File: config.mk
export PLATFORM = ihp-sg13g2
export DESIGN_NAME = iaxi_boot_responder
export DESIGN_NICKNAME = d
export VERILOG_FILES = /design/src/rtl/iaxi_boot_responder.sv
export SDC_FILE = /design/constraint.sdc
export NUM_CORES = 1
export LEC_CHECK = 0
export BUFFER_PORTS_ARGS = -buffer_cell sg13g2_buf_4
export CAP_MARGIN = 15
export CORE_MARGIN = 24
export CORE_UTILIZATION = 51
export DETAILED_ROUTE_END_ITERATION = 16
export PLACE_DENSITY_LB_ADDON = 0.2
export SETUP_SLACK_MARGIN = 0.02
export SLEW_MARGIN = 40
export SYNTH_ARGS = -nofsm -noshare
export SYNTH_HDL_FRONTEND = slang
export SYNTH_SLANG_ARGS = --single-unit
File: constraint.sdc
create_clock -name clk -period 2.57 [get_ports clk]
set_clock_uncertainty 0.05 [all_clocks]
set_input_delay 0.1285 -clock clk [delete_from_list [all_inputs] [get_ports clk]]
set_output_delay 0.1285 -clock clk [all_outputs]
set_load 0.02 [all_outputs]
File: src/rtl/iaxi_boot_responder.sv
// rtl/iaxi_boot_responder.sv - boot image read responder with request FIFO and in-order memory port
module iaxi_boot_responder #(
   parameter int                    ADDR_WIDTH = 32,
   parameter int                    DATA_WIDTH = 32,
   parameter logic [ADDR_WIDTH-1:0] BOOT_BASE  = 32'h0000_0000,
   parameter logic [ADDR_WIDTH-1:0] BOOT_SIZE  = 32'h0000_8000,
   parameter int                    DEPTH      = 2
) (
   input  logic                  clk,
   input  logic                  rst,
   input  logic                  itcm_access_AXI,
   input  logic [ADDR_WIDTH-1:0] itcm_auto_load_addr,
   output logic                  IAXI_ready,
   output logic [DATA_WIDTH-1:0] IAXI_read_data,
   output logic                  IAXI_read_data_valid,
   output logic                  mem_req,
   output logic [ADDR_WIDTH-1:0] mem_addr,
   input  logic                  mem_gnt,
   input  logic [DATA_WIDTH-1:0] mem_rdata,
   input  logic                  mem_rvalid,
   output logic                  resp_err,
   output logic                  protocol_err,
   output logic [15:0]           served_cnt
);

   localparam int              PW      = $clog2(DEPTH) + 1;
   localparam int              SLOTS   = 1 << PW;
   localparam logic [PW-1:0]   DEPTH_C = PW'(DEPTH);
   localparam logic [PW-1:0]   LAST_C  = PW'(DEPTH - 1);

   logic                  en_q;
   logic [ADDR_WIDTH-1:0] fifo_addr [SLOTS];
   logic                  fifo_oor  [SLOTS];
   logic [PW-1:0]         wr_ptr, rd_ptr, count, inflight;

   logic [ADDR_WIDTH-1:0] req_addr;
   logic [ADDR_WIDTH:0]   req_off;
   logic                  req_oor;
   logic                  unused_addr_bits;

   logic                  head_valid, head_oor;
   logic [ADDR_WIDTH-1:0] head_addr;
   logic                  push, grant, oor_pop, pop, rsp_ok, stray;

   logic [DATA_WIDTH-1:0] rdata_q;
   logic                  valid_q, err_q, perr_q;
   logic [15:0]           served_q;

   // Word-align the request and classify it against the image window; the
   // extra offset bit is the borrow that flags addresses below the base.
   assign req_addr         = {itcm_auto_load_addr[ADDR_WIDTH-1:2], 2'b00};
   assign req_off          = {1'b0, req_addr} - {1'b0, BOOT_BASE};
   assign req_oor          = req_off[ADDR_WIDTH] || (req_off[ADDR_WIDTH-1:0] >= BOOT_SIZE);
   assign unused_addr_bits = ^itcm_auto_load_addr[1:0];

   // Head-of-queue decode and the handshake events derived from it
   always_comb begin
      head_valid = (count != '0);
      head_addr  = fifo_addr[rd_ptr];
      head_oor   = fifo_oor[rd_ptr];
      IAXI_ready = en_q && (count != DEPTH_C);
      push       = itcm_access_AXI && IAXI_ready;
      mem_req    = head_valid && !head_oor && (inflight < DEPTH_C);
      mem_addr   = mem_req ? head_addr : '0;
      grant      = mem_req && mem_gnt;
      // An out-of-range head answers only once every earlier read has drained,
      // so its error response cannot overtake them.
      oor_pop    = head_valid && head_oor && (inflight == '0) && !mem_rvalid;
      pop        = grant || oor_pop;
      rsp_ok     = mem_rvalid && (inflight != '0);
      stray      = mem_rvalid && (inflight == '0);
   end

   // Enable goes high one edge after reset release
   always_ff @(posedge clk or posedge rst) begin
      if (rst) en_q <= 1'b0;
      else     en_q <= 1'b1;
   end

   // Request FIFO storage; contents are don't-care while empty
   always_ff @(posedge clk) begin
      if (push) begin
         fifo_addr[wr_ptr] <= req_addr;
         fifo_oor[wr_ptr]  <= req_oor;
      end
   end

   // FIFO pointers and occupancy
   always_ff @(posedge clk or posedge rst) begin
      if (rst) begin
         wr_ptr <= '0;
         rd_ptr <= '0;
         count  <= '0;
      end else begin
         if (push) wr_ptr <= (wr_ptr == LAST_C) ? '0 : wr_ptr + PW'(1);
         if (pop)  rd_ptr <= (rd_ptr == LAST_C) ? '0 : rd_ptr + PW'(1);
         case ({push, pop})
            2'b10:   count <= count + PW'(1);
            2'b01:   count <= count - PW'(1);
            default: count <= count;
         endcase
      end
   end

   // Outstanding memory reads: up on grant, down on a matched rvalid
   always_ff @(posedge clk or posedge rst) begin
      if (rst) begin
         inflight <= '0;
      end else begin
         case ({grant, rsp_ok})
            2'b10:   inflight <= inflight + PW'(1);
            2'b01:   inflight <= inflight - PW'(1);
            default: inflight <= inflight;
         endcase
      end
   end

   // Registered response: memory data, or zero with error for out-of-range
   always_ff @(posedge clk or posedge rst) begin
      if (rst) begin
         rdata_q  <= '0;
         valid_q  <= 1'b0;
         err_q    <= 1'b0;
         perr_q   <= 1'b0;
         served_q <= '0;
      end else begin
         valid_q <= rsp_ok || oor_pop;
         err_q   <= oor_pop;
         if (rsp_ok)       rdata_q <= mem_rdata;
         else if (oor_pop) rdata_q <= '0;
         if (rsp_ok || oor_pop) served_q <= served_q + 16'd1;
         if (stray) perr_q <= 1'b1;
      end
   end

   assign IAXI_read_data       = rdata_q;
   assign IAXI_read_data_valid = valid_q;
   assign resp_err             = err_q;
   assign protocol_err         = perr_q;
   assign served_cnt           = served_q;

endmodule

# Yosys cells after proc, flatten, opt, wreduce, memory -nomap -nowiden
# Memory sizes are Yosys's and may differ from the RTL's.
# Index checks and enable logic that the tools add are counted.
op_classes:
  magnitude_cmp: 2
  eq_ne: 7
  mux: 9
  n_reduce_logical: 20
  add_sub_neg: 7
op_table:
  columns: ["op", "count"]
  rows:
  - ["2-to-1 mux 32 bit", 3]
  - [">= comparator 32 x 16 -> 1 bit (second input constant)", 1]
  - ["adder 16 x 1 -> 16 bit (second input constant)", 1]
  - ["logical AND 1 bit", 10]
  - ["nonzero test 2 bit", 5]
  - ["adder 2 x 1 -> 2 bit (second input constant)", 4]
  - ["== test 2 x 1 -> 1 bit (second input constant)", 4]
  - ["one-hot mux 2 bit (2 select lines)", 2]
  - ["== test 2 bit (second input constant)", 2]
  - ["2-to-1 mux 2 bit", 2]
  - ["subtractor 2 x 1 -> 2 bit (second input constant)", 2]
  - ["logical NOT 1 bit", 2]
  - ["logical NOT 2 bit", 1]
  - ["logical OR 1 bit", 2]
  - ["< comparator 2 bit (second input constant)", 1]
  - ["2-to-1 mux 1 bit", 2]
  - ["inequality test 2 bit (second input constant)", 1]
word_totals:
  reg_bits: 60
  inputBits: 69
  output_inout_bits: 85
  wordCells: 57
  mem_bits_rw: 124
  mem_count: 2
memory_table:
  columns: ["memory", "depth", "word_bits", "rd", "rd_clocked_by_memory_dff", "write_ports", "line_no", "rtl"]
  rows:
  - ["fifo_addr", 4, 30, 1, 0, 1, "32", "logic [ADDR_WIDTH-1:0] fifo_addr [SLOTS];"]
  - ["fifo_oor", 4, 1, 1, 0, 1, "33", "logic fifo_oor [SLOTS];"]

# Depth between registers and ports, before layout
# Gate-level depths: netlist of run 1.
# An unclocked memory read counts as a cell.
depth:
  word_depth: 8
  depth_mapped: 8

# Worst setup path after synthesis of run 1
# Ideal clock, no wire load.
synth_path:
  path_type: "register to output"
  startpoint: "register rd_ptr[0]"
  endpoint: "output port mem_addr[22]"
  stages_incl_launch_ff: 7
  n_path_buf: 3
  path_slack_ns: 1.320
  arrival_time_ns: 1.072
  cell_sequence: "dfrbpq_1 -> buf_8 -> mux4_1 -> nor3_2 -> buf_4 -> buf_1 -> and2_1"
synth_between:
  elab_chain_cells: 5
  word_cells_on_any_way: 6
synth_rtl:
  columns: ["item", "line_no", "rtl"]
  rows:
  - ["start, declared", "34", "logic [PW-1:0] wr_ptr, rd_ptr, count, inflight;"]
  - ["start signal, assigned", "96", "if (pop) rd_ptr <= (rd_ptr == LAST_C) ? '0 : rd_ptr + PW'(1);"]
  - ["memory (4 x 1 bit)", null, null]
  - ["logical NOT 1 bit", "63", "mem_req = head_valid && !head_oor && (inflight < DEPTH_C);"]
  - ["logical AND 1 bit (2 in a row)", "63", null]
  - ["via mem_req", "16", "output logic mem_req,"]
  - ["2-to-1 mux 32 bit", "64", "mem_addr = mem_req ? head_addr : '0;"]
  - ["end, declared", "17", "output logic [ADDR_WIDTH-1:0] mem_addr,"]
# The timed path passes the listed nets, and every way through them passes these cells.

# Worst setup path after layout of run 1
layout_path:
  startpoint: "register rd_ptr[0]"
  endpoint: "output port mem_addr[8]"
layout_between:
  elab_chain_cells: 5
  word_cells_on_any_way: 6
layout_rtl:
  columns: ["item", "line_no"]
  rows:
  - ["memory (4 x 1 bit)", null]
  - ["logical NOT 1 bit", "63"]
  - ["logical AND 1 bit (2 in a row)", "63"]
  - ["2-to-1 mux 32 bit *", "64"]
# Mark *: on every way between the ends. The rest lies on a longest branch, timed or not.

==> results of run 1 <==
-- power by group through the flow --
stage	Combinational [mW]	Clock, mW	Sequential, mW
detailed placement	2.19	0	5.34
CTS	2.28	2.77	5.31
floorplan	1.40	0	5.38
global placement	2.13	0	5.29
global route	2.44	2.91	5.37
finish	2.28	2.75	5.32
-- sequential cells by signal, summed over array words and instances (netlist names), 2 cells and up --
name	count
count	2
IAXI_read_data	32
rd_ptr	2
inflight	2
served_cnt	16
fifo_addr	120
wr_ptr	2
fifo_oor	4
-- kinds of logic (layout without fill, tap and decap cells) --
kind of cell / count (synthesis) / count (layout)
flops: 184 / 184
mux: 157 / 157
simple gates: 86 / 86
buf+inv: 80 / 364
compound gates: 40 / 40
xor+xnor: 23 / 23
other cells: 2 / 127
-- metrics by stage --
step	util (%)	std cells	hold WS, ns	area, um2
2_1_floorplan	-	697	0.203	15700
6_report	72.1	981	0.243	20400
4_1_cts	72.1	981	0.244	20400
3_3_place_gp	62.8	858	0.220	17700
3_5_place_dp	62.8	858	0.235	17700
5_1_grt	72.1	981	0.261	20400
-- cell type report --
| class | count | area, um2 | area share (%) |
|---|---|---|---|
| clock buffers | 49 | 1500 | 7.39 |
| inverters | 41 | 229 | 1.12 |
| flip-flops and latches | 184 | 9010 | 44.3 |
| repair buffers | 266 | 3620 | 17.8 |
| multi-input cells | 306 | 5030 | 24.7 |
| tie cells | 127 | 922 | 4.53 |
| clock inverters | 8 | 43.5 | 0.214 |
-- worst max-delay path, delay by kind of cell, from the launching register on --
| family | cells | cell delay [ns] |
|---|---|---|
| buffers and inverters | 3 | 0.83 |
| flip-flops | 1 | 0.21 |
| AND/OR/NAND/NOR | 1 | 0.09 |
| multiplexers | 1 | 0.34 |
-- worst max-delay path by stage --
| stage | from | to | slack [ns] | depth (start not counted) |
|---|---|---|---|---|
| after floorplan | rst | IAXI_read_data[0] | 1.13 | 1 |
| after global placement | count[0] | fifo_addr[0][12] | 0.86 | 5 |
| after detailed placement | count[0] | fifo_addr[0][8] | 0.82 | 5 |
| after CTS | rd_ptr[0] | mem_addr[18] | 0.48 | 6 |
| after global routing | rd_ptr[0] | mem_addr[14] | 0.38 | 6 |
| final | rd_ptr[0] | mem_addr[8] | 0.54 | 5 |
-- routing by layer --
| layer | share of wire (%) | global-route usage (%) | up-vias |
|---|---|---|---|
| Metal1 | - | - | 2885 |
| Metal2 | 56 | 23.0 | 2696 |
| Metal3 | 43 | 13.7 | 74 |
| Metal4 | 1.6 | 0 | 0 |
| Metal5 | 0 | 0 | - |
-- cells in the final DEF (no fill, tap or decap), types with 4 or more instances in the layout --
master         instances
a22oi_1               32
and2_1                35
buf_1                 47
buf_16                16
buf_2                  4
buf_4                149
buf_8                 33
dfrbpq_1             184
dlygate4sd3_1         66
inv_1                 48
mux2_1               126
mux4_1                31
nand2_1                8
nand3_1                5
nor2_1                14
nor3_1                 5
nor4_1                 5
tiehi                125
xnor2_1               13
xor2_1                10
==> impl_metrics.yaml, run 1 <==
outcome:
  status: "finished with violations"
  violations: "fanout limit"
timing:
  rsz0062_at_grt: "no"
  clock.fmax_ghz: 0.493
  fin_tns_setup_ns: 0
  hold_viol_final: 0
  drv_slew: 0
  drv_fanout: 1
  max_slew_margin_pct: 82.2
  fin_crit_sh_pct: 79.0
  worst_slack_ns: 0.540
  setup_viol: 0
  period_minus_slack_ns: 2.03
  worst_slew_pin_slew_ns: 0.447
hold_path:
  hold_path_depth: 1
  hp-class: "register to register"
  min_to: "protocol_err"
  min_from: "protocol_err"
synth:
  ys_seq_area_share_pct: 61.0
  synth_xor_xnor_area_share_pct: 2.26
  yosysUniqueCellTypes: 34
  synth_commonest_cells: "184 x dfrbpq_1, 126 x mux2_1, 40 x inv_1"
  ys_top_cells_by_area: "dfrbpq_1 61%, mux2_1 15%, mux4_1 8.0%, a22oi_1 2.4%, and2_1 2.1%"
  synth_flop_cell: "dfrbpq_1"
  synth_compound_area_share_pct: 2.96
  synth_comb_area_leader: "multiplexers"
  yosysMostFrequentCell: "dfrbpq_1"
  ys_seq_elements: 184
  yosysTopAreaCell: "dfrbpq_1"
  ys.warnings.count: 1
  synth_area_per_cell_um2: 25.8
  synth_area_um2: 14800
  synth_top_area_share_pct: 61.0
  syn_inst: 572
  synthSimpleGateAreaFrac_pct: 5.37
  yosys-mux-area-fraction_pct: 23.5
route:
  wl_per_cell_um: 32.5
  drcViolationCount: 0
  metal3WireLength_mm: 13.6
  wl_mm: 31.9
  metal4_wirelength_um: 502
  drt_first_pass_iters: 4
  dr_total_vias: 5655
  wl_metal2_mm: 17.8
  antenna_left: 0
  drtIter0Drc: 228
  avgViaCountPerCell: 5.76
clock_network:
  cts_hold_buf: 66
  numCtsBuffers: 49
  clk_root_buffer_cell: "buf_8"
  htree_levels: 5
  tritoncts: "done"
  clock_latency_ns: 0.37
  cts_resized: 0
  clock_path_buffers: 3
  cts_setup_buffers: 0
  clkTransAtPathRegs_ns: 0.03
  clock-sinks: 184
pwr:
  powerDensity_nw_per_um2: 508
  power_mw: 10.4
  pwr-share-clk_pct: 26.6
  switching_share_pct: 21.2
  switchingPower_mw: 2.19
  combPwrFrac_pct: 22.0
  seq_power_share_pct: 51.4
  vdd_ir_drop_max_mv: 9.63
  leakage_nw: 685
  internal_power_mw: 8.16
setup_path:
  cp.arrival_ns: 1.85
  crit_type: "register to primary output"
  crit_path_top_delay_cell: "buf_1"
  cp_max_fo: 8
  r2r_start: "rd_ptr[0]"
  cp-end-kind: "primary output"
  crit_chain: "buf_1 -> buf_1 -> mux4_1 -> and2_1 -> buf_4"
  slowest_delay_ns: 0.44
  setup.worst_path.start_class: "register"
  cpMostUsedCell: "buf_1"
  r2r-end: "IAXI_read_data[26]"
  reg2reg_depth: 7
  worstPathRequired_ns: 2.39
  r2r_setup_slack_ns: 0.80
cells_and_area:
  area_delta_synth_final_pct: 37.8
  fillCellCount: 1107
  diodes: 0
  final_nets: 1044
  layout-drive-gt1-share_pct: 21.3
place:
  routabilityCongestion: 0.580
  hpwl_mm: 22.9
  pre_cts_slack_ns: 0.819
  port_buffers: 149
floorplanning:
  die_w_um: 218
  pin_count: 154
  num_rows: 44
  taps: 0
  initial_utilization_pct: 52.3
  die_h_um: 218
  die-area_um2: 47600
  core_area_um2: 28300
grt:
  antenna_found_initial: 0
  grtUsageTotal_pct: 8.92
  grt_max_degree: 17
  overflow: 0
  grt_pass1_vias: 6278
  grt_pass1_wl_mm: 48.2
job:
  maxCapViolCount: 0
Power figures use the tool's default switching activity.
==> run 2: changes to the inputs <==
==> constraint.sdc (replaced) <==
create_clock -name clk -period 1.9 [get_ports clk]
set_clock_uncertainty 0.05 [all_clocks]
set_input_delay 0.095 -clock clk [delete_from_list [all_inputs] [get_ports clk]]
set_output_delay 0.095 -clock clk [all_outputs]
set_load 0.02 [all_outputs]
==> impl_metrics.yaml, run 2 (same netlist as run 1, synthesis figures left out) <==
timing:
  drv_fanout: 1
  rsz0062_at_grt: "no"
  max_slew_margin_pct: 84.4
  period_minus_slack_ns: 1.74
  clock.fmax_ghz: 0.575
  holdWs_ns: 0.0365
  setup_viol: 0
  drv_slew: 0
  fin_tns_setup_ns: 0
  hold_viol_final: 0
  worst_slew_pin_slew_ns: 0.392
  fin_crit_sh_pct: 91.6
clock_network:
  clk_root_buffer_cell: "buf_8"
  htree_levels: 5
  clock_path_buffers: 3
  clkTransAtPathRegs_ns: 0.03
  tritoncts: "done"
  clock-sinks: 184
  numCtsBuffers: 49
  clock_latency_ns: 0.37
floorplanning:
  taps: 0
  num_rows: 44
  die_h_um: 218
  die-area_um2: 47600
  die_w_um: 218
  pin_count: 154
  core_area_um2: 28300
  initial_utilization_pct: 52.3
place:
  routabilityCongestion: 0.574
  place_area_um2: 17800
  port_buffers: 149
  hpwl_mm: 22.7
pwr:
  vdd_ir_drop_max_mv: 12.1
  powerDensity_nw_per_um2: 686
  power_mw: 14.0
  leakage_nw: 680
cells_and_area:
  multiInputGateArea_um2: 5030
  most-common-layout-cells: "184 x dfrbpq_1, 149 x buf_4, 126 x mux2_1, 125 x tiehi, 65 x dlygate4sd3_1"
  final_nets: 1051
  fin_util_pct: 72.5
  fillCellCount: 1113
  final_common_cell: "dfrbpq_1"
  largest-register: "fifo_addr"
  layout-drive-gt1-share_pct: 22.7
  final_cell_area_um2: 20500
  area_delta_synth_final_pct: 38.6
  diodes: 0
  regArea_um2: 9010
  largest_reg_flops: 120
route:
  avgViaCountPerCell: 5.69
  drt_first_pass_iters: 4
  wl_mm: 31.8
  antenna_left: 0
  drtIter0Drc: 249
  drcViolationCount: 0
  dr_total_vias: 5617
  wl_per_cell_um: 32.2
grt:
  grt_busiest_layer: "Metal2"
  grt_util_metal4_pct: 0.414
  use_metal2_pct: 22.6
  grtUsageTotal_pct: 8.93
  grt_pass1_wl_mm: 48.1
  overflow: 0
  antenna_found_initial: 0
  grt_pass1_vias: 6260
  grt_util_metal3_pct: 13.7
  grt_max_degree: 17
hold_path:
  hp-class: "input port to asynchronous set/reset pin"
setup_path:
  cp-end-kind: "primary output"
  cp_max_fo: 8
  cp.arrival_ns: 1.59
  crit_type: "register to primary output"
  worstPathRequired_ns: 1.75
  setup.worst_path.start_class: "register"
outcome:
  violations: "fanout limit"
  status: "finished with violations"
job:
  maxCapViolCount: 0
[run 2: metal layers]
| metal | up-vias | routed length (um) | share of wire (%) |
|---|---|---|---|
| Metal4 | 0 | 574 | 1.8 |
| Metal5 | - | 0 | 0 |
| Metal2 | 2639 | 17700 | 56 |
| Metal1 | 2901 | - | - |
| Metal3 | 77 | 13600 | 43 |
[run 2: worst paths after layout]
check	from	endpoint	slack [ns]	cells after the start
worst max register to register	rd_ptr[1]	IAXI_read_data[11]	0.29	7
worst max-delay path	rd_ptr[1]	mem_addr[30]	0.16	6
worst min-delay path	rst	IAXI_read_data[7]	0.04	2
worst min register to register	served_cnt[15]	served_cnt[15]	0.24	1
max in group asynchronous	rst	IAXI_read_data[10]	1.23	4
min in group clk	served_cnt[15]	served_cnt[15]	0.24	1
[run 2: worst max-delay path, stage by stage (launching register included)]
cell      delay [ns]
dfrbpq_1        0.27
mux4_1          0.24
nor3_2          0.13
buf_2           0.17
buf_1           0.17
and2_1          0.14
buf_4           0.11
[run 2: repair_timing]
action                                  4_1_cts  5_1_grt
endpoints found under the setup margin        8       24
setup buffers                                 0        3
endpoints found under the hold margin       159        0
gates resized for setup                       1        5
hold buffers                                 65        0
cloned                                        0        0
pin swaps                                     0        0
[run 2: power breakdown]
group,internal (mW),total (mW),switching (mW)
Combinational,1.83,3.13,1.30
Sequential,6.74,7.19,0.457
Clock,2.51,3.72,1.21
Total,11.1,14.0,2.97
[run 2: per-stage QoR]
stage | std cells | setup WS (ns)
2_1_floorplan | 697 | 0.495
3_3_place_gp | 863 | 0.382
3_5_place_dp | 863 | 0.365
4_1_cts | 985 | 0.0248
5_1_grt | 988 | 0.0268
6_report | 988 | 0.160
[run 2: final cells by class]
type                       instances  share of cell area, %
clock buffer                      49                   7.35
clock inverter                     8                  0.213
inverter                          41                   1.12
multi-input combinational        306                   24.6
sequential                       184                   44.0
tie                              127                   4.50
timing repair buffer             273                   18.2
==> run 3: changes to the inputs <==
==> constraint.sdc (replaced) <==
create_clock -name clk -period 2.1 [get_ports clk]
set_clock_uncertainty 0.05 [all_clocks]
set_input_delay 0.105 -clock clk [delete_from_list [all_inputs] [get_ports clk]]
set_output_delay 0.105 -clock clk [all_outputs]
set_load 0.02 [all_outputs]
==> impl_metrics.yaml, run 3 (same netlist as run 1, synthesis figures left out) <==
setup_path:
  cp.arrival_ns: 1.75
  crit_path_top_delay_cell: "buf_1"
  critPathTopFamily: "buffers and inverters"
  crit_chain: "buf_1 -> buf_1 -> mux4_1 -> and2_1 -> buf_4"
  crit_type: "register to primary output"
  crit_buf_inv: 3
  cp-end-kind: "primary output"
  slowest_delay_ns: 0.41
  cp_max_fo: 8
  worstPathRequired_ns: 1.95
  setup.worst_path.start_class: "register"
  cpMostUsedCell: "buf_1"
floorplanning:
  initial_utilization_pct: 52.3
  num_rows: 44
  taps: 0
  pin_count: 154
  die-area_um2: 47600
  die_h_um: 218
  core_area_um2: 28300
  die_w_um: 218
place:
  pre_cts_slack_ns: 0.469
  hpwl_mm: 22.2
  port_buffers: 149
  place_area_um2: 17800
  routabilityCongestion: 0.571
  post-place-cells: 861
outcome:
  status: "finished with violations"
  violations: "fanout limit"
clock_network:
  tritoncts: "done"
  clock_latency_ns: 0.37
  clock-sinks: 184
  cts_resized: 0
  htree_levels: 5
  clkTransAtPathRegs_ns: 0.03
  numCtsBuffers: 49
  clk_root_buffer_cell: "buf_8"
  clock_path_buffers: 3
timing:
  period_minus_slack_ns: 1.91
  fin_tns_setup_ns: 0
  worst_slew_pin_slew_ns: 0.431
  max_slew_margin_pct: 82.8
  worst_slack_ns: 0.191
  hold_viol_final: 0
  setup_viol: 0
  fin_crit_sh_pct: 90.9
  rsz0062_at_grt: "no"
  drv_fanout: 1
  clock.fmax_ghz: 0.524
  drv_slew: 0
cells_and_area:
  fillCellCount: 1093
  multiInputGateArea_um2: 5030
  most-common-layout-cells: "184 x dfrbpq_1, 151 x buf_4, 126 x mux2_1, 125 x tiehi, 66 x dlygate4sd3_1"
  layout-drive-gt1-share_pct: 21.4
  final_common_cell: "dfrbpq_1"
  stdcell_count: 984
  largest_reg_flops: 120
  area_delta_synth_final_pct: 38.2
  largest-register: "fifo_addr"
  regArea_um2: 9010
  diodes: 0
  final_nets: 1047
  final_cell_area_um2: 20400
grt:
  grt_pass1_vias: 6273
  grtUsageTotal_pct: 8.79
  overflow: 0
  antenna_found_initial: 0
  grt_max_degree: 17
  grt_pass1_wl_mm: 47.7
pwr:
  powerDensity_nw_per_um2: 621
  vdd_ir_drop_max_mv: 12.5
  switching_share_pct: 21.0
  leakage_nw: 687
  internal_power_mw: 10.0
  combPwrFrac_pct: 22.1
  pwr-share-clk_pct: 26.6
  switchingPower_mw: 2.66
  seq_power_share_pct: 51.2
route:
  wl_per_cell_um: 31.6
  antenna_left: 0
  metal3WireLength_mm: 13.6
  drt_first_pass_iters: 4
  wl_mm: 31.1
  dr_total_vias: 5617
  metal4_wirelength_um: 472
  drtIter0Drc: 246
  avgViaCountPerCell: 5.71
  drcViolationCount: 0
  wl_metal2_mm: 17.0
hold_path:
  hp-class: "register to register"
job:
  maxCapViolCount: 0
==> run 3: changes by cell type in the layout (fill, tap and decap cells not counted) <==
cell / previous run / this run
buf_1: 40 / 48
dlygate4sd3_1: 65 / 66
buf_8: 36 / 34
buf_4: 149 / 151
buf_2: 16 / 3
==> run 3: timing repair <==
item                                   CTS  global route
endpoints found under the hold margin  161             0
setup buffers                            0             0
hold buffers                            66             0
==> run 3: per-stage QoR <==
| stage | hold slack, ns | total power [mW] | utilization [%] |
|---|---|---|---|
| after floorplan | 0.180 | 8.30 | - |
| after global placement | 0.220 | 9.12 | 62.9 |
| after detailed placement | 0.221 | 9.20 | 62.9 |
| after CTS | 0.220 | 12.7 | 72.2 |
| after global routing | 0.231 | 13.1 | 72.2 |
| final | 0.246 | 12.7 | 72.2 |
==> run 3: area by class of cell <==
cell class,instances,share of cell area (%)
sequential,184,44.2
multi-input combinational,306,24.7
timing repair buffer,269,18.0
clock buffer,49,7.37
tie,127,4.52
inverter,41,1.12
clock inverter,8,0.213
==> run 3: per-layer routing <==
metal / vias to the layer above / GRT usage, % / share of wire [%]
Metal5: - / 0 / 0
Metal4: 0 / 0 / 1.5
Metal1: 2894 / - / -
Metal3: 70 / 13.8 / 44
Metal2: 2653 / 22.2 / 55
==> run 3: worst reg2reg max path, delay by kind of cell, from the launching register on <==
kind | cells | stage delay, ns
and+or+nand+nor | 1 | 0.30
muxes | 2 | 0.36
AOI/OAI and AO/OA | 1 | 0.14
buffers and inverters | 1 | 0.25
xor gates and xnor gates | 1 | 0.12
DFF | 1 | 0.29
==> run 3: worst paths after layout <==
kind | startpoint | endpoint | slack, ns | cells past startpoint
setup / recovery | rd_ptr[0] | mem_addr[18] | 0.19 | 5
hold / removal | served_cnt[15] | served_cnt[15] | 0.25 | 1
setup reg to reg | rd_ptr[1] | count[1] | 0.48 | 6
hold reg to reg | served_cnt[15] | served_cnt[15] | 0.25 | 1
max in group asynchronous | rst | IAXI_read_data[5] | 1.05 | 5
min in group asynchronous | rst | IAXI_read_data[9] | 0.40 | 3
==> run 3: power by group through the flow <==
stage,clock [mW],sequential [mW],combinational [mW]
finish,3.37,6.49,2.80
global route,3.56,6.56,2.99
CTS,3.40,6.48,2.79
detailed placement,0,6.52,2.68
global placement,0,6.48,2.64
floorplan,0,6.58,1.72
